$ cat config.mk
export PLATFORM = ihp-sg13g2
export DESIGN_NAME = byte_serializer
export DESIGN_NICKNAME = d
export VERILOG_FILES = /design/src/rtl/serial_pkg.sv /design/src/rtl/byte_serializer.sv
export SDC_FILE = /design/constraint.sdc
export NUM_CORES = 1
export LEC_CHECK = 0
export BUFFER_PORTS_ARGS = -buffer_cell sg13g2_buf_2
export CORE_AREA = 20 20 83 86
export CTS_CLUSTER_SIZE = 7
export DETAILED_ROUTE_END_ITERATION = 8
export DIE_AREA = 0 0 103 106
export GPL_TIMING_DRIVEN = 0
export PLACE_DENSITY = 0.69
export SKIP_CTS_REPAIR_TIMING = 1
export SLEW_MARGIN = 20
export SYNTH_ARGS = -nofsm -noshare
export SYNTH_HDL_FRONTEND = slang
export SYNTH_SLANG_ARGS = --single-unit
$ cat constraint.sdc
create_clock -name clk -period 1.5 [get_ports clk]
set_input_delay 0.15 -clock clk [delete_from_list [all_inputs] [get_ports clk]]
set_output_delay 0.15 -clock clk [all_outputs]
set_load 0.02 [all_outputs]
$ cat src/rtl/serial_pkg.sv
// Shared types and defaults for the serial front end and the
// detector-side blocks.
package serial_pkg;

  localparam int SER_WIDTH = 8;

  localparam logic SER_IDLE_BIT = 1'b1;

  localparam int SER_CNT_W = $clog2(SER_WIDTH);

  typedef enum logic {
    S_IDLE  = 1'b0,
    S_SHIFT = 1'b1
  } ser_state_t;

  function automatic int cnt_w(input int w);
    return $clog2(w);
  endfunction

endpackage

$ cat src/rtl/byte_serializer.sv
// Word-to-bit serializer with a one-entry skid so consecutive
// words leave back to back on x_out.
module byte_serializer
  import serial_pkg::*;
#(
  parameter int   WIDTH     = SER_WIDTH,
  parameter bit   MSB_FIRST = 1'b1,
  parameter logic IDLE_BIT  = SER_IDLE_BIT
) (
  input  logic             clk,
  input  logic             reset,
  input  logic [WIDTH-1:0] in_data,
  input  logic             in_valid,
  output logic             in_ready,
  output logic             x_out,
  output logic             bit_valid,
  output logic             frame_last,
  output logic             busy
);

  localparam int CW = cnt_w(WIDTH);
  localparam logic [CW-1:0] LAST = CW'(WIDTH - 1);
  localparam logic [CW-1:0] ONE  = CW'(1);

  ser_state_t state, state_n;

  logic [WIDTH-1:0] sh, sh_n;
  logic [WIDTH-1:0] hold, hold_n;
  logic [WIDTH-1:0] sh_adv;
  logic [CW-1:0]    cnt, cnt_n;
  logic             hold_full, hold_full_n;
  logic             accept;
  logic             active;

  assign active = (state == S_SHIFT);
  assign accept = in_valid && !hold_full;

  // Advance the shifter one position toward the output end.
  always_comb begin
    sh_adv = sh;
    if (MSB_FIRST) begin
      sh_adv = {sh[WIDTH-2:0], 1'b0};
    end else begin
      sh_adv = {1'b0, sh[WIDTH-1:1]};
    end
  end

  // Next-state logic for shifter, counter and skid entry.
  always_comb begin
    state_n     = state;
    sh_n        = sh;
    cnt_n       = cnt;
    hold_n      = hold;
    hold_full_n = hold_full;
    unique case (state)
      S_IDLE: begin
        if (accept) begin
          sh_n    = in_data;
          cnt_n   = '0;
          state_n = S_SHIFT;
        end
      end
      S_SHIFT: begin
        if (cnt != LAST) begin
          sh_n  = sh_adv;
          cnt_n = cnt + ONE;
          if (accept) begin
            hold_n      = in_data;
            hold_full_n = 1'b1;
          end
        end else if (hold_full) begin
          sh_n        = hold;
          hold_full_n = 1'b0;
          cnt_n       = '0;
        end else if (accept) begin
          sh_n  = in_data;
          cnt_n = '0;
        end else begin
          state_n = S_IDLE;
        end
      end
      default: state_n = S_IDLE;
    endcase
  end

  // State registers; reset drops any word in flight or held.
  always_ff @(posedge clk or negedge reset) begin
    if (!reset) begin
      state     <= S_IDLE;
      sh        <= '0;
      cnt       <= '0;
      hold      <= '0;
      hold_full <= 1'b0;
    end else begin
      state     <= state_n;
      sh        <= sh_n;
      cnt       <= cnt_n;
      hold      <= hold_n;
      hold_full <= hold_full_n;
    end
  end

  // Outputs come straight from registers.
  always_comb begin
    x_out = IDLE_BIT;
    if (active) begin
      x_out = MSB_FIRST ? sh[WIDTH-1] : sh[0];
    end
    bit_valid  = active;
    frame_last = active && (cnt == LAST);
    in_ready   = !hold_full;
    busy       = active || hold_full;
  end

endmodule

==> impl_metrics.csv, run 1 <==
group,metric,value,unit
worst_setup_path,worst-r2r-setup-slack,0.39,ns
worst_setup_path,r2r_cells,3,
detailed_routing,via_count,878,
detailed_routing,highest_layer,"Metal4",
finish,post_route_cells_drive_above_1_share,20.7,%
clock_tree,cts_root_buffer,"buf_2",
timing,worst-slew-pin-transition,0.424,ns
worst_setup_path,worstSetupEndpointType,"output port",
clock_tree,clock_tree_from_tritoncts,"done",
clock_tree,clock_latency,0.19,ns
timing,drv_fanout,0,
floorplanning,initial_utilization,50.2,%
floorplanning,floorplan.die.width,103,microns
placed_design,hpwl,2480,microns
floorplanning,floorplan.core_area,3770,sq um
synth,synthesis.area,1900,sq um
worst_hold_path,worstHoldStart,"in_data[3]",
worst_setup_path,cpPeakStageDelay,0.21,ns
detailed_routing,drtAntennaViolNets,0,
timing,fin_skew,0.00872,ns
pwr,vdd_drop_max,9.38,mV
timing,finalWorstPathRequiredPeriod,1.14,ns
floorplanning,placement_rows,16,
worst_setup_path,r2r-start,"cnt[1]$_DFF_PN0_",
clock_tree,clock_tree.htree_level_count,2,
floorplanning,dieArea,10900,sq um
global_routing,grt_first_pass_wirelength,5650,microns
worst_setup_path,r2r-end,"hold[7]$_DFFE_PN0P_",
worst_setup_path,setup.worst_path.start,"bit_valid$_DFF_PN0_",
worst_hold_path,hold_path_class,"input pin to flip-flop",
finish,final_design_area_no_fill,2140,sq um
worst_hold_path,timing.hold.worst_endpoint,"hold[3]$_DFFE_PN0P_",
worst_setup_path,slowest_stage,"dfrbpq_1",
timing,clock.fmax,0.880,GHz
worst_setup_path,crit_chain,"buf_8 > buf_1 > inv_1 > nor2_1 > buf_2",
worst_hold_path,worstHoldPathCells,2,
timing,finalCritPeriodShare,75.8,%
clock_tree,clkTransAtPathRegs,0.07,ns
detailed_routing,wl_per_cell,25.5,microns
timing,unrepaired_setup_endpoints_after_global_routing,"no",
synth,avgSynthCellArea,18.1,sq um
job,max-cap-violations,0,
worst_setup_path,timing.critical_path.from_type,"flip-flop",
finish,final_nets,145,
synth,synthFlopType,"dfrbpq_1",
synth,netlist_top_cells_area,"dfrbpq_1 54%, nand2b_1 8.1%, o21ai_1 8.1%",
finish,num_antenna_cells,0,
timing,timing.slew.headroom,83.1,%
outcome,outcome,"finished clean",
synth,synth_cell_type_count,22,
synth,yosysTopAreaCell,"dfrbpq_1",
timing,finalMaxSlewViolations,0,
detailed_routing,post_detailed_route_drc_marker_count,0,
global_routing,grt_util_all_layers,4.75,%
worst_setup_path,crit_path_max_fanout,8,
floorplanning,number_of_top_level_pins,16,
worst_setup_path,path_class,"flip-flop to output port",
synth,synth-warning-count,1,
floorplanning,dieHeight,106,microns
pwr,pwr_density_cell,954,nW/um^2
finish,fill_cells,226,
detailed_routing,wl_metal3,1650,microns
placed_design,place_congestion,0.483,
detailed_routing,wl_metal2,1710,microns
clock_tree,cts-root-to-sink-buffers,2,
worst_setup_path,worstPathArrival,0.99,ns
worst_setup_path,cp.required,1.35,ns
detailed_routing,detail_route.first_pass.iterations,3,
timing,hold_violations,0,
synth,postSynthRegisterBits,21,
synth,synth_nets,116,
detailed_routing,detailed_route_vias_per_instance,6.50,
global_routing,number_of_global_route_vias_before_repair,945,
global_routing,antenna_found_initial,0,
global_routing,global_route.overflow_total,0,
detailed_routing,finalWirelength,3440,microns
timing,hold-worst-slack,0.148,ns
synth,yosysSeqAreaShare,54.3,%
synth,post-synth-top-area-fraction,54.3,%
timing,fin_setup_tns,0,ns
clock_tree,cts.sinks,21,
detailed_routing,metal4WireLength,77,microns
synth,netlist_instances,105,
global_routing,grt_max_degree,9,
placed_design,portBuffers,15,
detailed_routing,detail_route.iter0.violations,44,
finish,flow.area_growth_from_synthesis,13.1,%
pwr,power_leakage,109,nW
finish,fin_util,56.8,%
clock_tree,number_of_cts_inserted_buffers,5,
placed_design,placement.cell_area,2080,sq um
floorplanning,n_tap_cell,0,
timing,setup_violations,0,
-- critical path, delay by kind of cell, from the launching register on --
family | cells | cell delay (ns)
flip-flops | 1 | 0.21
AND/OR/NAND/NOR | 1 | 0.11
buffers and inverters | 4 | 0.48
-- how the worst max path moves through the flow --
stage / cells past startpoint / endpoint / slack (ns)
finish: 5 / frame_last / 0.36
global route: 5 / frame_last / 0.26
CTS: 5 / frame_last / 0.35
detailed placement: 3 / hold[4]$_DFFE_PN0P_ / 0.42
global placement: 3 / hold[0]$_DFFE_PN0P_ / 0.42
floorplan: 4 / hold[1]$_DFFE_PN0P_ / 0.54
-- cell type report --
cell class	instances	area (sq um)	area share (%)
multi-input combinational	74	780	36.4
clock inverter	3	16.3	0.761
sequential	21	1030	48.0
clock buffer	5	45.4	2.12
buffer	6	65.3	3.05
inverter	4	21.8	1.02
timing repair buffer	22	187	8.71
-- where the power goes --
part	internal [W]	total (W)	switching [W]
logic	0.000312	0.000624	0.000312
clock network	0.0000727	0.000195	0.000122
registers	0.00112	0.00123	0.000110
-- registers in the layout (all words and copies together), names as in the netlist --
name / count
bit_valid: 1
cnt: 3
hold: 8
hold_full: 1
sh: 8
-- cell usage in the layout (no fill, tap or decap), drive strengths merged --
| master | Yosys | final |
|---|---|---|
| nor2 | 2 | 2 |
| nand4 | 1 | 1 |
| dfrbpq | 21 | 21 |
| nand2 | 8 | 8 |
| nor2b | 1 | 1 |
| and3 | 1 | 1 |
| mux2 | 8 | 8 |
| nand2b | 17 | 17 |
| a21o | 1 | 1 |
| nand3b | 1 | 1 |
| a21oi | 3 | 3 |
| buf | 6 | 33 |
| nor3 | 2 | 2 |
| inv | 4 | 7 |
| nand3 | 1 | 1 |
| xnor2 | 2 | 2 |
| a22oi | 9 | 9 |
| o21ai | 17 | 17 |
-- metrics by stage --
step | power (W) | worst slack [ns] | instances
final | 0.00205 | 0.364 | 135
after global routing | 0.00216 | 0.260 | 135
after CTS | 0.00206 | 0.353 | 135
after detailed placement | 0.00186 | 0.418 | 127
after global placement | 0.00182 | 0.424 | 120
after floorplan | 0.00168 | 0.539 | 105
-- synthesized netlist by cell type (2+ instances only) --
cell,count
a22oi_1,9
dfrbpq_1,21
nand2_2,2
xnor2_1,2
buf_1,2
inv_1,4
nand2_1,6
a21oi_1,3
nand2b_1,17
buf_2,3
nor2_1,2
mux2_1,8
o21ai_1,17
-- logic make-up after synthesis --
family                    Yosys count  synth area share [%]
AOI/OAI and AO/OA                  30                  15.4
xor gates and xnor gates            2                  1.53
buffers and inverters              10                  4.59
DFF                                21                  54.3
muxes                               8                  7.66
and+or+nand+nor                    34                  16.6
-- layer usage --
| layer | vias to the layer above | global-route usage [%] |
|---|---|---|
| Metal3 | 16 | 7.67 |
| Metal5 | - | 0 |
| Metal1 | 437 | - |
| Metal4 | 0 | 0 |
| Metal2 | 425 | 12.0 |
(Power assumes the default switching activity.)
==> inputs of run 2 (changes only) <==
Clock period 1.5 ns to 1.14 ns, I/O delays scaled along.
==> impl_metrics.csv, run 2 (synthesis gave the netlist of run 1 again) <==
group,metric,value,unit
detailed_routing,wl_per_cell,25.5,microns
pwr,seq_power_share,59.6,%
floorplanning,placement_rows,16,
timing,hold-worst-slack,0.111,ns
worst_setup_path,cp.required,1.03,ns
timing,worst-slew-pin-transition,0.231,ns
finish,flow.area_growth_from_synthesis,14.6,%
worst_setup_path,r2r-end,"cnt[2]$_DFF_PN0_",
detailed_routing,detailed_route_vias_per_instance,6.40,
clock_tree,clock_latency,0.19,ns
worst_setup_path,worstPathArrival,0.92,ns
finish,footprint_of_the_multi_input_gates,780,sq um
clock_tree,clock_tree.htree_level_count,2,
pwr,total_switching_power,0.000716,W
timing,unrepaired_setup_endpoints_after_global_routing,"no",
clock_tree,cts_root_buffer,"buf_2",
pwr,power.share.clock,9.5,%
detailed_routing,post_detailed_route_drc_marker_count,0,
worst_setup_path,path_class,"flip-flop to output port",
timing,fin_setup_tns,0,ns
finish,top_library_cells_by_usage_in_the_layout_fill_and_taps_aside,"26 x buf_2, 21 x dfrbpq_1, 17 x nand2b_1, 17 x o21ai_1, 9 x a22oi_1",
timing,setup_violations,0,
timing,hold_violations,0,
clock_tree,cts.sinks,21,
timing,finalCritPeriodShare,90.5,%
global_routing,grt_max_degree,9,
clock_tree,clkTransAtPathRegs,0.07,ns
worst_setup_path,r2r-start,"hold_full$_DFFE_PN0P_",
clock_tree,cts-root-to-sink-buffers,2,
pwr,p_int,0.00199,W
worst_setup_path,setup.worst_path.start,"cnt[1]$_DFF_PN0_",
clock_tree,number_of_cts_inserted_buffers,5,
finish,most_common_cell_after_layout_fill_and_taps_aside,"buf_2",
job,max-cap-violations,0,
floorplanning,number_of_top_level_pins,16,
detailed_routing,finalWirelength,3470,microns
floorplanning,n_tap_cell,0,
global_routing,grt_first_pass_wirelength,5650,microns
finish,post_route_cells_drive_above_1_share,23.5,%
worst_setup_path,r2r_cells,7,
worst_hold_path,hold_path_class,"input pin to flip-flop",
detailed_routing,detail_route.first_pass.iterations,4,
finish,layout_top_registers,"hold (8), sh (8), cnt (3)",
worst_setup_path,crit_path_max_fanout,8,
timing,fin_skew,0.00873,ns
placed_design,portBuffers,15,
timing,clock.fmax,0.970,GHz
pwr,swShare,26.4,%
placed_design,place_congestion,0.483,
finish,final_nets,146,
timing,finalMaxSlewViolations,0,
worst_setup_path,worst-r2r-setup-slack,0.16,ns
worst_setup_path,timing.critical_path.from_type,"flip-flop",
finish,num_antenna_cells,0,
global_routing,global_route.overflow_total,0,
pwr,power_leakage,109,nW
pwr,vdd_drop_max,11.8,mV
floorplanning,dieHeight,106,microns
detailed_routing,drtAntennaViolNets,0,
outcome,outcome,"finished clean",
finish,layout.area.seq,1030,sq um
placed_design,hpwl,2480,microns
floorplanning,floorplan.core_area,3770,sq um
floorplanning,floorplan.die.width,103,microns
detailed_routing,detail_route.iter0.violations,40,
clock_tree,clock_tree_from_tritoncts,"done",
worst_setup_path,worstSetupEndpointType,"output port",
detailed_routing,via_count,871,
global_routing,antenna_found_initial,0,
pwr,pwr_density_cell,1250,nW/um^2
timing,drv_fanout,0,
floorplanning,dieArea,10900,sq um
global_routing,number_of_global_route_vias_before_repair,945,
finish,fill_cells,220,
worst_setup_path,worstSetupEndpoint,"frame_last",
global_routing,grt_util_all_layers,4.75,%
pwr,combinationalPowerShare,30.9,%
floorplanning,initial_utilization,50.2,%
timing,finalWorstPathRequiredPeriod,1.03,ns
timing,timing.slew.headroom,90.8,%
[run 2: area by class of cell]
type / instances / share of cell area, %
sequential: 21 / 47.3
inverter: 4 / 1.00
multi-input combinational: 74 / 35.9
clock inverter: 3 / 0.751
clock buffer: 5 / 2.09
buffer: 6 / 3.09
timing repair buffer: 23 / 9.85
[run 2: power groups by stage]
stage | Clock [W] | Combinational (W) | Sequential (W)
after CTS | 0.000263 | 0.000826 | 0.00161
after global routing | 0.000289 | 0.000923 | 0.00165
after detailed placement | 0 | 0.000816 | 0.00163
final | 0.000257 | 0.000838 | 0.00161
after global placement | 0 | 0.000771 | 0.00162
after floorplan | 0 | 0.000606 | 0.00160
[run 2: routing by layer]
metal / GRT usage, % / routed length [microns]
Metal5: 0 / 0
Metal4: 0 / 108
Metal3: 7.67 / 1680
Metal2: 12.0 / 1690
[run 2: worst max-delay path: stages, from the launching register on]
cell	delay, ns
dfrbpq_1	0.26
nand3_1	0.11
buf_2	0.14
nor2_1	0.09
buf_2	0.12
[run 2: worst min path at each step]
stage	from	endpoint	slack (ns)	depth (start not counted)
global route	in_data[4]	hold[4]$_DFFE_PN0P_	0.09	2
finish	in_data[3]	hold[3]$_DFFE_PN0P_	0.11	2
CTS	in_data[3]	hold[3]$_DFFE_PN0P_	0.11	2
detailed placement	hold[0]$_DFFE_PN0P_	sh[0]$_DFF_PN0_	0.31	2
global placement	hold[0]$_DFFE_PN0P_	sh[0]$_DFF_PN0_	0.31	2
floorplan	reset	bit_valid$_DFF_PN0_	0.21	0
[run 2: metrics by stage]
stage	instance area [sq um]	utilization (%)	worst slack [ns]	instances	total power [W]
finish	2170	57.6	0.109	136	0.00271
global route	2170	57.6	0.00554	136	0.00286
CTS	2140	56.8	0.0289	135	0.00270
detailed placement	2080	55.2	0.0577	127	0.00244
global placement	2030	53.8	0.0637	120	0.00240
floorplan	1900	-	0.179	105	0.00221
==> inputs of run 3 (changes only) <==
Settings changed: PLACE_DENSITY 0.69 to 0.71.
==> impl_metrics.csv, run 3 (synthesis gave the netlist of run 1 again) <==
group,metric,value,unit
clock_tree,number_of_cts_inserted_buffers,5,
worst_setup_path,worstPathArrival,0.93,ns
floorplanning,dieArea,10900,sq um
worst_setup_path,r2r_cells,6,
clock_tree,clkTransAtPathRegs,0.07,ns
floorplanning,placement_rows,16,
timing,fin_setup_tns,0,ns
floorplanning,floorplan.core_area,3770,sq um
placed_design,hpwl,2500,microns
detailed_routing,detailed_route_vias_per_instance,6.38,
detailed_routing,wl_metal2,1790,microns
worst_setup_path,cp.required,1.03,ns
timing,timing.slew.headroom,90.3,%
finish,num_antenna_cells,0,
timing,finalWorstPathRequiredPeriod,1.04,ns
global_routing,global_route.overflow_total,0,
worst_setup_path,path_class,"flip-flop to output port",
floorplanning,floorplan.die.width,103,microns
global_routing,antenna_found_initial,0,
worst_setup_path,worstSetupEndpointType,"output port",
detailed_routing,finalWirelength,3460,microns
worst_setup_path,worst-r2r-setup-slack,0.11,ns
floorplanning,number_of_top_level_pins,16,
global_routing,number_of_global_route_vias_before_repair,906,
timing,worst-slew-pin-transition,0.243,ns
worst_setup_path,critPathBufInv,4,
timing,clock.fmax,0.957,GHz
detailed_routing,via_count,868,
job,max-cap-violations,0,
clock_tree,clock_latency,0.19,ns
pwr,pwr_density_cell,1250,nW/um^2
placed_design,portBuffers,15,
finish,top_library_cells_by_usage_in_the_layout_fill_and_taps_aside,"25 x buf_2, 21 x dfrbpq_1, 17 x nand2b_1, 17 x o21ai_1, 9 x a22oi_1",
clock_tree,cts.sinks,21,
timing,finalMaxSlewViolations,0,
placed_design,placedCellCount,127,
worst_setup_path,crit_chain,"buf_8 > buf_1 > buf_1 > nand2b_1 > buf_2",
pwr,vdd_drop_max,14.1,mV
outcome,outcome,"finished clean",
clock_tree,cts_root_buffer,"buf_2",
placed_design,place_congestion,0.478,
timing,drv_fanout,0,
finish,finish.cell_count_without_fillers,136,
pwr,power_leakage,113,nW
detailed_routing,detail_route.first_pass.iterations,4,
global_routing,grt_first_pass_wirelength,5520,microns
worst_setup_path,critPathMostFrequentCell,"buf_1",
floorplanning,n_tap_cell,0,
detailed_routing,highest_layer,"Metal4",
timing,fin_skew,0.00785,ns
detailed_routing,metal4WireLength,89,microns
timing,fin_ws,0.0952,ns
finish,most_common_cell_after_layout_fill_and_taps_aside,"buf_2",
finish,layout_top_registers,"hold (8), sh (8), cnt (3)",
timing,hold_violations,0,
clock_tree,clock_tree_from_tritoncts,"done",
detailed_routing,wl_metal3,1580,microns
global_routing,grt_util_all_layers,4.67,%
worst_setup_path,cpLargestDelayFamily,"buffers and inverters",
worst_setup_path,cp.depth,5,
detailed_routing,post_detailed_route_drc_marker_count,0,
placed_design,placement.cell_area,2080,sq um
finish,post_route_cells_drive_above_1_share,23.5,%
placed_design,pre_cts_setup_slack,0.0658,ns
floorplanning,dieHeight,106,microns
detailed_routing,detail_route.iter0.violations,81,
finish,final_design_area_no_fill,2170,sq um
timing,finalCritPeriodShare,91.7,%
worst_setup_path,slowest_stage,"dfrbpq_1",
detailed_routing,drtAntennaViolNets,0,
finish,flow.area_growth_from_synthesis,14.6,%
detailed_routing,wl_per_cell,25.4,microns
finish,fill_cells,203,
timing,setup_violations,0,
worst_setup_path,timing.critical_path.from_type,"flip-flop",
clock_tree,cts-root-to-sink-buffers,2,
finish,final_nets,146,
worst_hold_path,hold_path_class,"input pin to flip-flop",
floorplanning,initial_utilization,50.2,%
global_routing,grt_max_degree,9,
clock_tree,clock_tree.htree_level_count,2,
worst_setup_path,cpPeakStageDelay,0.21,ns
timing,unrepaired_setup_endpoints_after_global_routing,"no",
worst_hold_path,worstHoldPathCells,2,
worst_setup_path,crit_path_max_fanout,8,
==> run 3: cell type report <==
cell class	count	area, sq um	share of cell area (%)
Inverter	4	23.6	1.09
Multi-Input combinational cell	74	780	35.9
Buffer	6	67.1	3.09
Clock inverter	3	16.3	0.751
Clock buffer	5	45.4	2.09
Sequential cell	21	1030	47.3
Timing Repair Buffer	23	212	9.77
==> run 3: worst paths after layout <==
kind                                startpoint             endpoint
min in group asynchronous                reset      sh[4]$_DFF_PN0_
setup reg to reg           bit_valid$_DFF_PN0_     cnt[2]$_DFF_PN0_
hold / removal                      in_data[2]  hold[2]$_DFFE_PN0P_
max in group asynchronous                reset  hold[5]$_DFFE_PN0P_
setup / recovery           bit_valid$_DFF_PN0_                x_out
hold reg to reg            hold[5]$_DFFE_PN0P_  hold[5]$_DFFE_PN0P_
==> run 3: report_power, final <==
part           internal [W]  switching, W
Clock             0.0000958      0.000164
Sequential          0.00147      0.000145
Combinational      0.000425      0.000410
==> run 3: per-stage QoR <==
step	util [%]	hold WS [ns]	total power (W)
floorplan	-	0.211	0.00221
global placement	53.8	0.300	0.00239
detailed placement	55.2	0.312	0.00244
CTS	56.8	0.109	0.00269
global route	57.6	0.0923	0.00285
finish	57.6	0.110	0.00271
==> run 3: metal layers <==
metal,vias up,global-route usage (%)
Metal4,0,0
Metal5,-,0
Metal2,410,11.3
Metal3,18,7.87
Metal1,440,-
